File: src/rtl/mac_pkg.sv
// -----------------------------------------------------------------------------
// mac_pkg
// Shared types for the BF16 MAC array front end.
//   BF16_W         : width of one BF16 operand
//   bf16_t         : one BF16 operand
//   feeder_state_t : operand feeder control states
// -----------------------------------------------------------------------------
package mac_pkg;

    localparam int BF16_W = 16;

    typedef logic [BF16_W-1:0] bf16_t;

    typedef enum logic [1:0] {
        IDLE   = 2'd0,
        STREAM = 2'd1,
        DRAIN  = 2'd2
    } feeder_state_t;

endpackage

File: src/rtl/mac_feeder_fifo.sv
// -----------------------------------------------------------------------------
// mac_feeder_fifo
// Synchronous FIFO with show-ahead read data, used to buffer operand vectors.
// Ports:
//   clk, rst_n : clock, asynchronous active-low reset (pointers and count only)
//   push,wdata : write request and data; ignored while full
//   pop        : read request; ignored while empty
//   rdata      : entry at the head of the FIFO (valid while not empty)
//   full,empty : occupancy flags derived from the registered count
//   count      : number of stored entries (0..DEPTH)
// -----------------------------------------------------------------------------
module mac_feeder_fifo #(
    parameter int WIDTH = 65,
    parameter int DEPTH = 8
) (
    input  logic                     clk,
    input  logic                     rst_n,
    input  logic                     push,
    input  logic [WIDTH-1:0]         wdata,
    input  logic                     pop,
    output logic [WIDTH-1:0]         rdata,
    output logic                     full,
    output logic                     empty,
    output logic [$clog2(DEPTH):0]   count
);

    localparam int AW = $clog2(DEPTH);

    logic [WIDTH-1:0] mem [DEPTH];
    logic [AW-1:0]    wr_ptr;
    logic [AW-1:0]    rd_ptr;
    logic             do_push;
    logic             do_pop;

    assign full    = (count == (AW+1)'(DEPTH));
    assign empty   = (count == '0);
    // A pop while full does not make room for a push in the same cycle.
    assign do_push = push && !full;
    assign do_pop  = pop && !empty;
    assign rdata   = mem[rd_ptr];

    always_ff @(posedge clk) begin
        if (do_push) begin
            mem[wr_ptr] <= wdata;
        end
    end

    always_ff @(posedge clk or negedge rst_n) begin
        if (!rst_n) begin
            wr_ptr <= '0;
            rd_ptr <= '0;
            count  <= '0;
        end else begin
            if (do_push) begin
                wr_ptr <= wr_ptr + AW'(1);
            end
            if (do_pop) begin
                rd_ptr <= rd_ptr + AW'(1);
            end
            case ({do_push, do_pop})
                2'b10:   count <= count + (AW+1)'(1);
                2'b01:   count <= count - (AW+1)'(1);
                default: count <= count;
            endcase
        end
    end

endmodule

File: src/rtl/mac_row_feeder.sv
// -----------------------------------------------------------------------------
// mac_row_feeder
// Operand feeder for the BF16 MAC array: buffers ROWS-wide operand vectors in a
// FIFO and drives the array rows with diagonal skew (row r delayed r cycles).
// A vector flagged last ends the tile: pops stop while the skew pipeline
// drains, and done pulses when that vector's row ROWS-1 operand is on op_out.
// Optional feature macro: MAC_FEEDER_STALL_CNT_EN adds the stall_cnt port.
// Ports:
//   clk, rst_n        : clock, asynchronous active-low reset
//   in_valid/in_ready : producer handshake (in_ready = FIFO not full)
//   in_data, in_last  : operand vector (row r at [r*16 +: 16]) and tile end
//   op_out, op_valid  : skewed operands and per-row valids to the array
//   busy              : not IDLE or FIFO holds data
//   done              : one-cycle end-of-tile pulse
//   stall_cnt         : saturating count of STREAM cycles with FIFO empty
// -----------------------------------------------------------------------------
module mac_row_feeder
    import mac_pkg::*;
#(
    parameter int ROWS  = 4,
    parameter int DEPTH = 8
) (
    input  logic                   clk,
    input  logic                   rst_n,
    input  logic                   in_valid,
    output logic                   in_ready,
    input  logic [ROWS*BF16_W-1:0] in_data,
    input  logic                   in_last,
    output logic [ROWS*BF16_W-1:0] op_out,
    output logic [ROWS-1:0]        op_valid,
    output logic                   busy,
    output logic                   done
`ifdef MAC_FEEDER_STALL_CNT_EN
   ,output logic [31:0]            stall_cnt
`endif
);

    localparam int FW = ROWS*BF16_W + 1;
    localparam int CW = $clog2(ROWS) + 1;

    feeder_state_t           state;
    feeder_state_t           state_next;
    logic [CW-1:0]           drain_cnt;
    logic [CW-1:0]           drain_cnt_next;
    logic                    done_next;

    logic [FW-1:0]           fifo_rdata;
    logic                    fifo_full;
    logic                    fifo_empty;
    logic [$clog2(DEPTH):0]  fifo_count;
    logic                    pop;
    logic                    pop_last;
    logic [ROWS*BF16_W-1:0]  pop_data;

    mac_feeder_fifo #(
        .WIDTH (FW),
        .DEPTH (DEPTH)
    ) u_fifo (
        .clk   (clk),
        .rst_n (rst_n),
        .push  (in_valid),
        .wdata ({in_last, in_data}),
        .pop   (pop),
        .rdata (fifo_rdata),
        .full  (fifo_full),
        .empty (fifo_empty),
        .count (fifo_count)
    );

    assign in_ready = !fifo_full;
    assign busy     = (state != IDLE) || (fifo_count != '0);
    assign pop      = !fifo_empty && ((state == IDLE) || (state == STREAM));
    assign pop_last = fifo_rdata[FW-1];
    assign pop_data = fifo_rdata[FW-2:0];

    // Control: state, drain down-counter, registered done
    always_comb begin
        state_next     = state;
        drain_cnt_next = drain_cnt;
        done_next      = 1'b0;
        case (state)
            IDLE: begin
                if (pop) begin
                    state_next     = pop_last ? DRAIN : STREAM;
                    drain_cnt_next = CW'(ROWS-1);
                end
            end
            STREAM: begin
                if (pop && pop_last) begin
                    state_next     = DRAIN;
                    drain_cnt_next = CW'(ROWS-1);
                end
            end
            DRAIN: begin
                // done is registered, so it is raised one cycle ahead of the
                // final drain cycle (count 0) to land on that cycle.
                done_next = (drain_cnt == CW'(1));
                if (drain_cnt == '0) begin
                    state_next = IDLE;
                end else begin
                    drain_cnt_next = drain_cnt - CW'(1);
                end
            end
            default: begin
                state_next = IDLE;
            end
        endcase
    end

    always_ff @(posedge clk or negedge rst_n) begin
        if (!rst_n) begin
            state     <= IDLE;
            drain_cnt <= '0;
            done      <= 1'b0;
        end else begin
            state     <= state_next;
            drain_cnt <= drain_cnt_next;
            done      <= done_next;
        end
    end

    // Skew pipeline: row r owns r+1 stages; stage _p[0] takes the popped
    // element (or a zero bubble), the row output is its last stage.
    for (genvar r = 0; r < ROWS; r++) begin : g_row
        bf16_t skew_dat_p [r+1];
        logic  skew_vld_p [r+1];

        always_ff @(posedge clk or negedge rst_n) begin
            if (!rst_n) begin
                for (int k = 0; k <= r; k++) begin
                    skew_dat_p[k] <= '0;
                    skew_vld_p[k] <= 1'b0;
                end
            end else begin
                skew_dat_p[0] <= pop ? pop_data[r*BF16_W +: BF16_W] : '0;
                skew_vld_p[0] <= pop;
                for (int k = 1; k <= r; k++) begin
                    skew_dat_p[k] <= skew_dat_p[k-1];
                    skew_vld_p[k] <= skew_vld_p[k-1];
                end
            end
        end

        assign op_out[r*BF16_W +: BF16_W] = skew_dat_p[r];
        assign op_valid[r]                = skew_vld_p[r];
    end

`ifdef MAC_FEEDER_STALL_CNT_EN
    function automatic logic [31:0] sat_inc(input logic [31:0] v);
        return (v == 32'hFFFF_FFFF) ? v : v + 32'd1;
    endfunction

    always_ff @(posedge clk or negedge rst_n) begin
        if (!rst_n) begin
            stall_cnt <= '0;
        end else if ((state == STREAM) && fifo_empty) begin
            stall_cnt <= sat_inc(stall_cnt);
        end
    end
`endif

endmodule
File: config.mk
export PLATFORM = ihp-sg13g2
export DESIGN_NAME = mac_row_feeder
export DESIGN_NICKNAME = d
export VERILOG_FILES = /design/src/rtl/mac_pkg.sv /design/src/rtl/mac_feeder_fifo.sv /design/src/rtl/mac_row_feeder.sv
export SDC_FILE = /design/constraint.sdc
export NUM_CORES = 1
export LEC_CHECK = 0
export ABC_AREA = 1
export BUFFER_PORTS_ARGS = -buffer_cell sg13g2_buf_2
export CORE_ASPECT_RATIO = 1.1
export CORE_MARGIN = 25
export CORE_UTILIZATION = 43
export CTS_BUF_LIST = sg13g2_buf_16
export DETAILED_ROUTE_END_ITERATION = 8
export PLACE_DENSITY = 0.64
export SLEW_MARGIN = 5
export SYNTH_ARGS = -nofsm -noshare
export SYNTH_HDL_FRONTEND = slang
export SYNTH_SLANG_ARGS = --single-unit
File: constraint.sdc
create_clock -name clk -period 3.2 [get_ports clk]
set_input_delay 0.64 -clock clk [delete_from_list [all_inputs] [get_ports clk]]
set_output_delay 0.64 -clock clk [all_outputs]
set_load 0.02 [all_outputs]
### After elaboration in Yosys (flattened, before gate mapping)

Memories as Yosys holds them, arrays and structs flattened.
Cells that the tools add are included.

* register bits: 180
* bits in latches: 0
* memory bits (writable): 520
* bits in read-only memories: 0
* input port bits: 68
* output and inout bits: 71
* logic and storage cells: 70
* memories kept: 1

Memory list
* u_fifo.mem: words 8, width 65, rd ports 1, clocked after Yosys merged registers in 0, wr ports 1, line mac_feeder_fifo.sv:29 `logic [WIDTH-1:0] mem [DEPTH];`

* add/sub/neg operators: 5
* multipliers: 0
* divide/modulo/power cells: 0
* magnitude comparators: 0
* equal/unequal tests: 10
* shifts and indexed selects: 0
* muxes and demuxes: 17
* bitwise operators: 0
* reductions and logical operators: 17

Operator list (count)
* two-way mux 16 bit: 4
* two-way mux 3 bit: 3
* case mux 3 bit (3 select lines): 1
* two-way mux 2 bit: 4
* case mux 4 bit (2 select lines): 1
* adder 3 x 1 -> 3 bit (second input constant): 2
* inequality test 2 bit (second input constant): 3
* case mux 2 bit (3 select lines): 1
* adder 4 x 1 -> 4 bit (second input constant): 1
* == test 2 x 1 -> 1 bit (second input constant): 2
* == test 2 bit (second input constant): 2
* == test 4 bit (second input constant): 1
* logical AND 1 bit: 4
* zero test 4 bit: 1
* AND reduction 4 bit: 1
* nonzero test 2 bit: 2
* nonzero test 4 bit: 1
* subtractor 4 x 1 -> 4 bit (second input constant): 1
* == test 3 x 1 -> 1 bit (second input constant): 1
* zero test 3 bit: 1
* two-way mux 1 bit: 3
* AND reduction 3 bit: 1
* nonzero test 3 bit: 1
* subtractor 3 x 1 -> 3 bit (second input constant): 1
* other kinds (4): 6

### Depth between registers and ports, before layout

Gate-level depths: netlist of run 1.

* depth after elaboration: 6
* depth in mapped cells: 13

### Hierarchy

A second synthesis of run 1 with hierarchy kept.

* cell total of the unflattened synthesis: 2806
* area total of the unflattened synthesis: 54843.4 um^2

By module, submodules not included
* mac_feeder_fifo: times used 1, cells each 2482, area an instance 45127.3 um^2, sequential area each 25964.1 um^2
* mac_row_feeder: times used 1, cells each 324, area an instance 9716.1 um^2, sequential area each 8328.1 um^2

### Worst setup path before layout of run 1

OpenSTA, ideal clock, no wires.

* path kind: input-to-reg
* start: in in_valid
* end: mem u_fifo.mem[1][39]
* arrival time: 1338 ps
* required time: 3074 ps
* setup slack: 1736 ps
* cell stages on the path: 9
* path buffers: 3
* cells stage by stage: nand2_2 inv_4 nand2_2 nor3_2 buf_8 buf_16 buf_16 nand2_2 o21ai_1

* word-level cells in the longest chain between the ends: 3

RTL lines
* start, declared: line mac_row_feeder.sv:25 `input logic in_valid,`
* logical AND 1 bit: line mac_feeder_fifo.sv:38 `assign do_push = push && !full;`
* two-way mux 1 bit: line mac_feeder_fifo.sv:43 `if (do_push) begin`
* two-way mux 1 bit (implied by the code): line mac_feeder_fifo.sv:44 `mem[wr_ptr] <= wdata;`
* end, declared: line mac_feeder_fifo.sv:29

Every way passes these cells.

### Final worst setup path of run 1

* start: reg u_fifo.count[1]
* end: mem u_fifo.mem[1][60]

* word-level cells in the longest chain between the ends: 5

RTL lines
* start, declared: line mac_feeder_fifo.sv:24 `output logic [$clog2(DEPTH):0] count`
* start signal, assigned: line mac_feeder_fifo.sv:61 `2'b10: count <= count + (AW+1)'(1);`
* start signal, assigned: line mac_feeder_fifo.sv:62 `2'b01: count <= count - (AW+1)'(1);`
* start signal, assigned: line mac_feeder_fifo.sv:63 `default: count <= count;`
* == test 4 bit: line mac_feeder_fifo.sv:35 `assign full = (count == (AW+1)'(DEPTH));`
* zero test 1 bit: line mac_feeder_fifo.sv:38
* logical AND 1 bit: line mac_feeder_fifo.sv:38
* two-way mux 1 bit: line mac_feeder_fifo.sv:43
* two-way mux 1 bit (implied by the code): line mac_feeder_fifo.sv:44

Every way passes these cells.

==> impl_metrics.json, run 1 <==
{
  "taps": 0,
  "cts_setup_buffers": 0,
  "violations": "max-fanout violations",
  "numCtsBuffers": 105,
  "required_ns": 3.41,
  "routed_wl_um": 95300,
  "final.setup.worst_slack_ns": 1.24,
  "cts_hold_buf": 0,
  "yosysWarningCount": 1,
  "fanout_violations": 1,
  "ir_drop_mv": 14.6,
  "endpoint_kind": "flip-flop",
  "r2r-end": "u_fifo.mem[1][60]",
  "tritoncts": "built",
  "start_kind": "flip-flop",
  "root_buffer": "buf_16",
  "num_vias": 21034,
  "wire_per_inst_um": 25.2,
  "ys_seq_area_share_pct": 61.4,
  "min_from": "g_row[3].skew_dat_p[41]",
  "muxShareOfSynthArea_pct": 0,
  "fin_nets": 3841,
  "clk_pin_slew_ns": 0.02,
  "worst_slew_pin_slew_ns": 0.526,
  "final_cell_mix": "dfrbpq_1, tiehi, o21ai_1",
  "ys_ff_latch": 700,
  "clock_sinks": 700,
  "drtIter0Drc": 885,
  "ctsResizeCount": 0,
  "synth_top_cell_by_area": "dfrbpq_1",
  "hold_path.class": "flip-flop to flip-flop",
  "area_delta_synth_final_pct": 14.9,
  "syn_inst": 2932,
  "leakage_nw": 4390,
  "hold_violations": 0,
  "hold_path_depth": 0,
  "portBuffers": 138,
  "skew_ns": 0.00879,
  "die_w_um": 394,
  "drive_above_1_share_pct": 11.6,
  "max-slew-margin-rel_pct": 79.0,
  "fin_area_um2": 64200,
  "coreArea_um2": 128000,
  "antennaDiodeCount": 0,
  "htree_levels": 4,
  "synth.cell_area_um2": 55900,
  "gp_congestion": 0.488,
  "grt_max_degree": 17,
  "synth_top_area_share_pct": 61.4,
  "yosys.area_share.simple_pct": 12.5,
  "worst-path-max-fanout": 8,
  "synth_comb_area_leader": "compound AO/OA/AOI/OAI gates",
  "utilization_pct": 50.0,
  "drtPass1Iterations": 5,
  "vias_per_cell": 5.56,
  "grt_pass1_wl_um": 148000,
  "synth_compound_area_share_pct": 15.8,
  "finalSetupViolCount": 0,
  "drc": 0,
  "synthTopCellsByArea": "dfrbpq_1, o21ai_1, a21oi_1",
  "final_max_slew_viol_count": 0,
  "dpl_cell_area_um2": 59100,
  "reg2regPathDepth": 11,
  "io_pins": 139,
  "r2r_slack_ns": 1.24,
  "cp.arrival_ns": 2.17,
  "tns_ns": 0,
  "initial_utilization_pct": 43.5,
  "fmax_ghz": 0.509,
  "min_period_over_period_pct": 61.4,
  "drv_cap": 0,
  "clock_latency_ns": 0.35,
  "min_to": "g_row[3].skew_dat_p[25]",
  "grt_usage_pct": 7.34,
  "status": "finished, violations left",
  "powerDensity_nw_per_um2": 520,
  "antenna_found_initial": 1,
  "final_common_cell": "dfrbpq_1",
  "power_mw": 33.4,
  "crit_type": "flip-flop to flip-flop",
  "rsz0062_at_grt": "no",
  "min_period_ns": 1.96,
  "gr-total-overflow": 0,
  "die_h_um": 428,
  "final_antenna_net_count": 0,
  "pre_cts_ws_ns": 1.00,
  "hpwl_um": 72900,
  "rows": 99,
  "synthFlopType": "dfrbpq_1",
  "grt_pass1_vias": 21922,
  "r2r_start": "u_fifo.count[1]",
  "synth-xor-area-share_pct": 0.208,
  "synth.avg_cell_area_um2": 19.1,
  "synth_cell_types": 30,
  "cts_buffer_depth": 3,
  "dieArea_um2": 169000
}
state kept, by name, summed over array words and instances, names as in the netlist:
name and flops:
g_row.skew_dat_p 112, u_fifo.rd_ptr 3, op_out 48, u_fifo.wr_ptr 3, u_fifo.count 4, state 2, op_valid 1, drain_cnt 3
done 1, g_row.skew_vld_p 3, u_fifo.mem 520
worst max-delay path: stages, from the launching register on:
cell,delay (ns)
dfrbpq_1,0.32
inv_16,0.05
nand3_1,0.06
nand2_2,0.12
inv_4,0.06
nand2_2,0.12
nor3_2,0.44
buf_2,0.23
buf_2,0.13
buf_1,0.17
nand2_1,0.08
o21ai_1,0.04
cells by family (layout without fill, tap and decap cells):
logic type      after synthesis  count (layout)
compound gates              910             910
simple gates                829             829
flops                       700             700
buf+inv                     484             813
xor+xnor                      8               8
other cells                   1             520
Yosys cell counts, types with 29 or more instances:
cell type	instances
nor2_1	233
buf_2	53
inv_1	206
nor2_2	32
buf_4	29
buf_1	98
and3_1	64
buf_8	64
dfrbpq_1	700
o21ai_1	391
nand2_1	291
a21oi_1	357
buf_16	30
nand2_2	45
a21oi_2	70
a22oi_1	91
nand3_1	147
routing by layer:
metal	GRT usage, %	wire [µm]
Metal5	0	0
Metal4	0.00742	1180
Metal3	12.0	42300
Metal2	17.9	51700
worst max path at each step:
stage | startpoint | end | depth (start not counted)
5_1_grt | u_fifo.count[1] | u_fifo.mem[1][62] | 11
4_1_cts | u_fifo.count[1] | u_fifo.mem[1][60] | 11
6_report | u_fifo.count[1] | u_fifo.mem[1][60] | 11
3_5_place_dp | in_valid | u_fifo.mem[1][60] | 10
3_3_place_gp | in_valid | u_fifo.mem[1][60] | 10
2_1_floorplan | in_valid | u_fifo.mem[1][39] | 9
cell type report:
cell class,count,area [µm²]
Tie cell,520,3770
Clock inverter,1,10.9
Inverter,210,1180
Fill cell,7215,64200
Multi-Input combinational cell,1747,15900
Sequential cell,700,34300
Timing Repair Buffer,489,3900
Clock buffer,113,5130
power by group:
group / total (mW) / internal (mW) / switching (mW)
Sequential: 18.5 / 17.4 / 1.08
Clock: 7.71 / 5.12 / 2.58
Combinational: 7.23 / 2.68 / 4.55
Total: 33.4 / 25.2 / 8.21
metrics by stage:
stage               hold slack (ns)  cells
CTS                           0.174   3780
finish                        0.189   3780
detailed placement            0.184   3666
floorplan                     0.184   3451
global route                  0.187   3780
global placement              0.184   3666
Note: power is estimated with default switching activity, not from simulation.
==> inputs of run 2 (changes only) <==
--- a/config.mk
+++ b/config.mk
@@ -5,14 +5,14 @@
 export SDC_FILE = /design/constraint.sdc
 export NUM_CORES = 1
 export LEC_CHECK = 0
-export ABC_AREA = 1
+export ABC_AREA = 0
 export BUFFER_PORTS_ARGS = -buffer_cell sg13g2_buf_2
 export CORE_ASPECT_RATIO = 1.1
 export CORE_MARGIN = 25
 export CORE_UTILIZATION = 43
 export CTS_BUF_LIST = sg13g2_buf_16
 export DETAILED_ROUTE_END_ITERATION = 8
-export PLACE_DENSITY = 0.64
+export PLACE_DENSITY = 0.65
 export SLEW_MARGIN = 5
 export SYNTH_ARGS = -nofsm -noshare
 export SYNTH_HDL_FRONTEND = slang
==> constraint.sdc (replaced) <==
create_clock -name clk -period 1.91 [get_ports clk]
set_input_delay 0.382 -clock clk [delete_from_list [all_inputs] [get_ports clk]]
set_output_delay 0.382 -clock clk [all_outputs]
set_load 0.02 [all_outputs]
==> run 2 against run 1 <==
  * The run still ends with max-fanout violations unresolved
  * Clock skew grew 0.0054 ns
  * First-iteration DRC count decreased by 35%
  * Sequential share of layout area up 0.57 points
  * Area after synthesis is 1.6% lower
  * Global-route usage shrank 0.45 points
  * Largest cell class unchanged
  * Clock power grew 67%
  * Largest power group unchanged
  * Highest routed layer unchanged
  * Critical path depth decreased by 4
  * Setup slack got worse by 0.98 ns
  * Via count decreased by 26%
  * Count of clock-buffer cells in the layout stayed put
  * Sequential power rose by 69%
==> impl_metrics.json, run 2 <==
{
  "grt_pass1_vias": 17422,
  "skew_ns": 0.0142,
  "top_register": "u_fifo.mem",
  "min_period_ns": 1.66,
  "start_kind": "flip-flop",
  "finalSetupViolCount": 0,
  "grt_max_degree": 17,
  "clk_pin_slew_ns": 0.02,
  "status": "finished, violations left",
  "min_period_over_period_pct": 86.8,
  "sw_frac_of_total_pct": 20.3,
  "portBuffers": 138,
  "n_fill_cell": 6511,
  "muxShareOfSynthArea_pct": 26.2,
  "multiInputGateArea_um2": 16800,
  "hold_violations": 0,
  "final_cell_mix": "dfrbpq_1, mux2_1, tiehi",
  "initial_utilization_pct": 43.6,
  "routed_wl_um": 88200,
  "cts_setup_buffers": 0,
  "coreArea_um2": 126000,
  "final_max_slew_viol_count": 0,
  "synth_comb_area_leader": "multiplexers",
  "p_switching_mw": 11.7,
  "ctsResizeCount": 0,
  "tns_ns": 0,
  "area_delta_synth_final_pct": 15.5,
  "crit_type": "flip-flop to flip-flop",
  "cts_buffer_depth": 3,
  "pre_cts_ws_ns": 0.162,
  "ys_seq_area_share_pct": 62.3,
  "yosys.area_share.simple_pct": 2.73,
  "required_ns": 2.14,
  "fmax_ghz": 0.603,
  "cp.arrival_ns": 1.88,
  "utilization_pct": 50.4,
  "hpwl_um": 65200,
  "power_mw": 57.7,
  "fanout_violations": 1,
  "drive_above_1_share_pct": 13.4,
  "gp_congestion": 0.495,
  "synth_top_cell_by_area": "dfrbpq_1",
  "numCtsBuffers": 105,
  "leakage_nw": 4410,
  "synth_compound_area_share_pct": 1.40,
  "gr-total-overflow": 0,
  "ff_latch_area_um2": 34300,
  "antennaDiodeCount": 0,
  "die_w_um": 391,
  "fin_nets": 2682,
  "dieArea_um2": 166000,
  "root_buffer": "buf_16",
  "endpoint_kind": "flip-flop",
  "taps": 0,
  "grt_pass1_wl_um": 134000,
  "drtPass1Iterations": 5,
  "powerDensity_nw_per_um2": 909,
  "drtIter0Drc": 579,
  "tritoncts": "built",
  "htree_levels": 4,
  "final.setup.worst_slack_ns": 0.252,
  "num_vias": 15477,
  "syn_inst": 1871,
  "synth-xor-area-share_pct": 0.185,
  "largest_reg_flops": 520,
  "die_h_um": 425,
  "worst-path-max-fanout": 8,
  "rows": 98,
  "wire_per_inst_um": 33.7,
  "violations": "max-fanout violations",
  "synthTopCellsByCount": "dfrbpq_1, mux2_1, buf_1, mux4_1, a21oi_1",
  "clock_sinks": 700,
  "synthFlopType": "dfrbpq_1",
  "grt_usage_pct": 6.89,
  "yosysWarningCount": 1,
  "dpl_cell_area_um2": 58400,
  "ir_drop_mv": 17.5,
  "vias_per_cell": 5.90,
  "synthTopCellsByArea": "dfrbpq_1, mux2_1, mux4_1",
  "dp.cells": 2507,
  "intPower_mw": 46.0,
  "clock_latency_ns": 0.35,
  "synth_most_common_cell": "dfrbpq_1",
  "drv_cap": 0,
  "max-slew-margin-rel_pct": 84.3,
  "antenna_found_initial": 1,
  "final_cell_count_no_fill": 2621,
  "synth.avg_cell_area_um2": 29.4,
  "whs_ns": 0.190,
  "cts_hold_buf": 0,
  "power.combinational.fraction_pct": 23.7,
  "hold_path.class": "flip-flop to flip-flop",
  "worst_slew_pin_slew_ns": 0.395,
  "fin_area_um2": 63500,
  "seqPwrFrac_pct": 54.0,
  "synth_top_area_share_pct": 62.3,
  "p_clk_share_pct": 22.3,
  "drc": 0,
  "io_pins": 139,
  "rsz0062_at_grt": "no",
  "ys_ff_latch": 700,
  "final_antenna_net_count": 0,
  "final_common_cell": "dfrbpq_1",
  "synth_cell_types": 34,
  "synth.cell_area_um2": 55000
}
[run 2: routing by layer]
metal	GRT usage [%]	wire, µm	vias up
Metal1	-	-	8290
Metal2	17.1	49500	7075
Metal3	11.0	38000	112
Metal4	0	679	0
Metal5	0	0	-
[run 2: area by class of cell]
cell class,instances,share of cell area [%]
inverters,7,0.0657
tie cells,520,5.94
multi-input cells,916,26.4
repair buffers,364,5.52
clock buffers,113,8.07
clock inverters,1,0.0171
flip-flops and latches,700,54.0
[run 2: kinds of logic (layout without fill, tap and decap cells)]
group | after synthesis | count (layout)
flops | 700 | 700
xor+xnor | 7 | 7
buf+inv | 254 | 485
other cells | 1 | 520
simple gates | 175 | 175
mux | 651 | 651
compound gates | 83 | 83
[run 2: power groups by stage]
stage          Combinational (mW)  Sequential [mW]  Clock (mW)
2_1_floorplan                11.7             30.5           0
3_3_place_gp                 13.6             31.2           0
3_5_place_dp                 13.8             31.4           0
4_1_cts                      13.9             31.3        13.0
5_1_grt                      14.9             31.7        13.6
6_report                     13.7             31.2        12.9
[run 2: worst max-delay path, cell delays in order, from the launching register on]
cell      delay [ns]
dfrbpq_1        0.24
nor3_2          0.20
a21oi_2         0.20
buf_1           0.14
nand3b_1        0.08
buf_4           0.15
buf_1           0.29
mux2_1          0.24
[run 2: final timing paths]
path	from	end	slack (ns)	cells after the start
worst max-delay path	u_fifo.count[2]	u_fifo.mem[0][56]	0.25	7
worst min-delay path	g_row[2].skew_dat_p[26]	op_out[42]	0.19	0
worst max register to register	u_fifo.count[2]	u_fifo.mem[0][56]	0.25	7
worst min register to register	g_row[2].skew_dat_p[26]	op_out[42]	0.19	0
max in group asynchronous	rst_n	g_row[3].skew_dat_p[34]	0.94	3
min in group asynchronous	rst_n	g_row[3].skew_dat_p[54]	0.49	1
==> inputs of run 3 (changes only) <==
--- a/config.mk
+++ b/config.mk
@@ -9,11 +9,12 @@
 export BUFFER_PORTS_ARGS = -buffer_cell sg13g2_buf_2
 export CORE_ASPECT_RATIO = 1.1
 export CORE_MARGIN = 25
-export CORE_UTILIZATION = 43
+export CORE_UTILIZATION = 35
 export CTS_BUF_LIST = sg13g2_buf_16
 export DETAILED_ROUTE_END_ITERATION = 8
-export PLACE_DENSITY = 0.65
+export PLACE_DENSITY = 0.55
 export SLEW_MARGIN = 5
 export SYNTH_ARGS = -nofsm -noshare
 export SYNTH_HDL_FRONTEND = slang
+export SYNTH_HIERARCHICAL = 1
 export SYNTH_SLANG_ARGS = --single-unit
==> run 3 against run 2 <==
  * The flow still finishes with violations (max-fanout violations)
  * Maximum frequency increased by 0.73%
  * Cell area decreased by 0.29%
  * Largest cell class unchanged
  * Area after synthesis about the same
  * Critical endpoint is now u_fifo/mem[0][56]
  * Global-route usage decreased by 0.87 points
  * Sequential power about the same
  * Total power increased by 1.4%
  * Setup slack improved by 0.012 ns
  * Sequential cell count unchanged
  * Die area increased by 20%
  * Synthesized cell count decreased by 4.3%
==> impl_metrics.json, run 3 <==
{
  "status": "finished, violations left",
  "violations": "max-fanout violations",
  "final_cell_mix": "dfrbpq_1, mux2_1, tiehi",
  "synthTopCellsByArea": "dfrbpq_1, mux2_1, mux4_1",
  "grt_max_degree": 17,
  "final_antenna_net_count": 0,
  "ctsResizeCount": 0,
  "io_pins": 139,
  "synthTopCellsByCount": "dfrbpq_1, mux2_1, mux4_1, buf_1, and2_1",
  "gp_congestion": 0.481,
  "tritoncts": "built",
  "skew_ns": 0.00733,
  "synth-xor-area-share_pct": 0.211,
  "coreArea_um2": 155000,
  "dieArea_um2": 199000,
  "clock_sinks": 700,
  "taps": 0,
  "grt_usage_pct": 6.02,
  "hpwl_um": 66700,
  "min_period_over_period_pct": 86.2,
  "ir_drop_mv": 10.8,
  "grt_pass1_wl_um": 137000,
  "synth_top_cell_by_area": "dfrbpq_1",
  "hold_path.class": "flip-flop to flip-flop",
  "drive_above_1_share_pct": 13.9,
  "clk_pin_slew_ns": 0.03,
  "cts_hold_buf": 0,
  "synthFlopType": "dfrbpq_1",
  "gr-total-overflow": 0,
  "grt_pass1_vias": 17144,
  "portBuffers": 138,
  "root_buffer": "buf_16",
  "fanout_violations": 1,
  "fin_nets": 2598,
  "cts_buffer_depth": 3,
  "htree_levels": 4,
  "drc": 0,
  "whs_ns": 0.184,
  "synth_most_common_cell": "dfrbpq_1",
  "synth.cell_area_um2": 55000,
  "muxShareOfSynthArea_pct": 28.3,
  "drv_cap": 0,
  "antenna_found_initial": 1,
  "syn_inst": 1791,
  "hold_violations": 0,
  "ys_ff_latch": 700,
  "yosysWarningCount": 4,
  "initial_utilization_pct": 35.4,
  "powerDensity_nw_per_um2": 924,
  "drtIter0Drc": 523,
  "die_w_um": 428,
  "synth.avg_cell_area_um2": 30.7,
  "largest_reg_flops": 520,
  "cp.arrival_ns": 1.87,
  "num_vias": 14898,
  "numCtsBuffers": 105,
  "antennaDiodeCount": 0,
  "leakage_nw": 6250,
  "top_register": "u_fifo/mem",
  "vias_per_cell": 5.87,
  "final_max_slew_viol_count": 0,
  "tns_ns": 0,
  "wl_metal4_um": 601,
  "wire_per_inst_um": 36.4,
  "worst-path-max-fanout": 8,
  "metal2_length_um": 49500,
  "yosys.area_share.simple_pct": 1.85,
  "n_fill_cell": 8834,
  "routed_wl_um": 92400,
  "ys_seq_area_share_pct": 62.3,
  "required_ns": 2.13,
  "area_delta_synth_final_pct": 15.1,
  "final_common_cell": "dfrbpq_1",
  "cts_setup_buffers": 0,
  "die_h_um": 466,
  "fmax_ghz": 0.608,
  "synth_top_area_share_pct": 62.3,
  "endpoint_kind": "flip-flop",
  "drtPass1Iterations": 4,
  "rows": 109,
  "synth_cell_types": 35,
  "rsz0062_at_grt": "no",
  "clock_latency_ns": 0.35,
  "synth_compound_area_share_pct": 0.379,
  "max-slew-margin-rel_pct": 84.5,
  "crit_type": "flip-flop to flip-flop",
  "min_period_ns": 1.65,
  "finalSetupViolCount": 0,
  "start_kind": "flip-flop",
  "wl_metal3_um": 42300,
  "worst_slew_pin_slew_ns": 0.388,
  "synth_comb_area_leader": "multiplexers"
}
## run 3: changes by cell type after synthesis, moves of 21 or more
| cell | previous run | this run |
|---|---|---|
| mux2_1 | 521 | 585 |
| nor2_1 | 71 | 7 |
| and2_1 | 2 | 68 |
| a21oi_1 | 73 | 8 |
| nor2b_1 | 67 | 4 |
| buf_1 | 150 | 129 |
## run 3: worst paths after layout
kind / startpoint / end / slack [ns] / depth (start not counted)
max in group asynchronous: rst_n / g_row[3].skew_dat_p[48] / 1.03 / 3
hold reg to reg: g_row[3].skew_dat_p[27] / op_out[59] / 0.18 / 0
setup / recovery: u_fifo/count[0] / u_fifo/mem[0][56] / 0.26 / 6
hold / removal: g_row[3].skew_dat_p[27] / op_out[59] / 0.18 / 0
min in group asynchronous: rst_n / g_row[1].skew_dat_p[22] / 0.55 / 2
setup reg to reg: u_fifo/count[0] / u_fifo/mem[0][56] / 0.26 / 6
## run 3: metrics by stage
| step | power (mW) | instances | cell area, µm² | worst slack, ns | util, % |
|---|---|---|---|---|---|
| after floorplan | 43.0 | 2310 | 58800 | 0.426 | - |
| final | 58.6 | 2537 | 63300 | 0.264 | 40.7 |
| after global placement | 45.7 | 2423 | 58200 | 0.197 | 37.4 |
| after detailed placement | 46.0 | 2423 | 58200 | 0.163 | 37.4 |
| after global routing | 61.1 | 2537 | 63300 | 0.0868 | 40.7 |
| after CTS | 59.1 | 2537 | 63300 | 0.205 | 40.7 |
## run 3: layout make-up
cell class              count  area (µm²)  area share [%]
flip-flops and latches    700       34300            54.1
repair buffers            345        3200            5.05
multi-input cells         853       16900            26.7
inverters                   5        27.2          0.0430
clock buffers             113        5130            8.09
clock inverters             1        10.9          0.0172
tie cells                 520        3770            5.96
## run 3: per-layer routing
layer | GRT usage [%] | part of all wire [%] | up-vias
Metal5 | 0 | 0.014 | -
Metal2 | 14.4 | 54 | 6775
Metal4 | 0.00419 | 0.65 | 2
Metal3 | 10.1 | 46 | 76
Metal1 | - | - | 8045
## run 3: power breakdown
group	total (mW)	internal (mW)	switching, mW
combinational	14.1	8.80	5.30
sequential	31.5	29.4	2.13
clock	12.9	8.58	4.36
total	58.6	46.8	11.8
## run 3: cell families after synthesis
| family | Yosys count |
|---|---|
| AND/OR/NAND/NOR | 111 |
| multiplexers | 715 |
| buffers and inverters | 237 |
| flip-flops | 700 |
| other | 1 |
| AO/OA/AOI/OAI | 19 |
| XOR/XNOR | 8 |
## run 3: worst max-delay path: stages, from the launching register on
cell and delay, ns:
dfrbpq_1 0.22, nor3_2 0.15, nand2_1 0.24, nand3_1 0.20, buf_4 0.18, buf_1 0.29
mux2_1 0.23
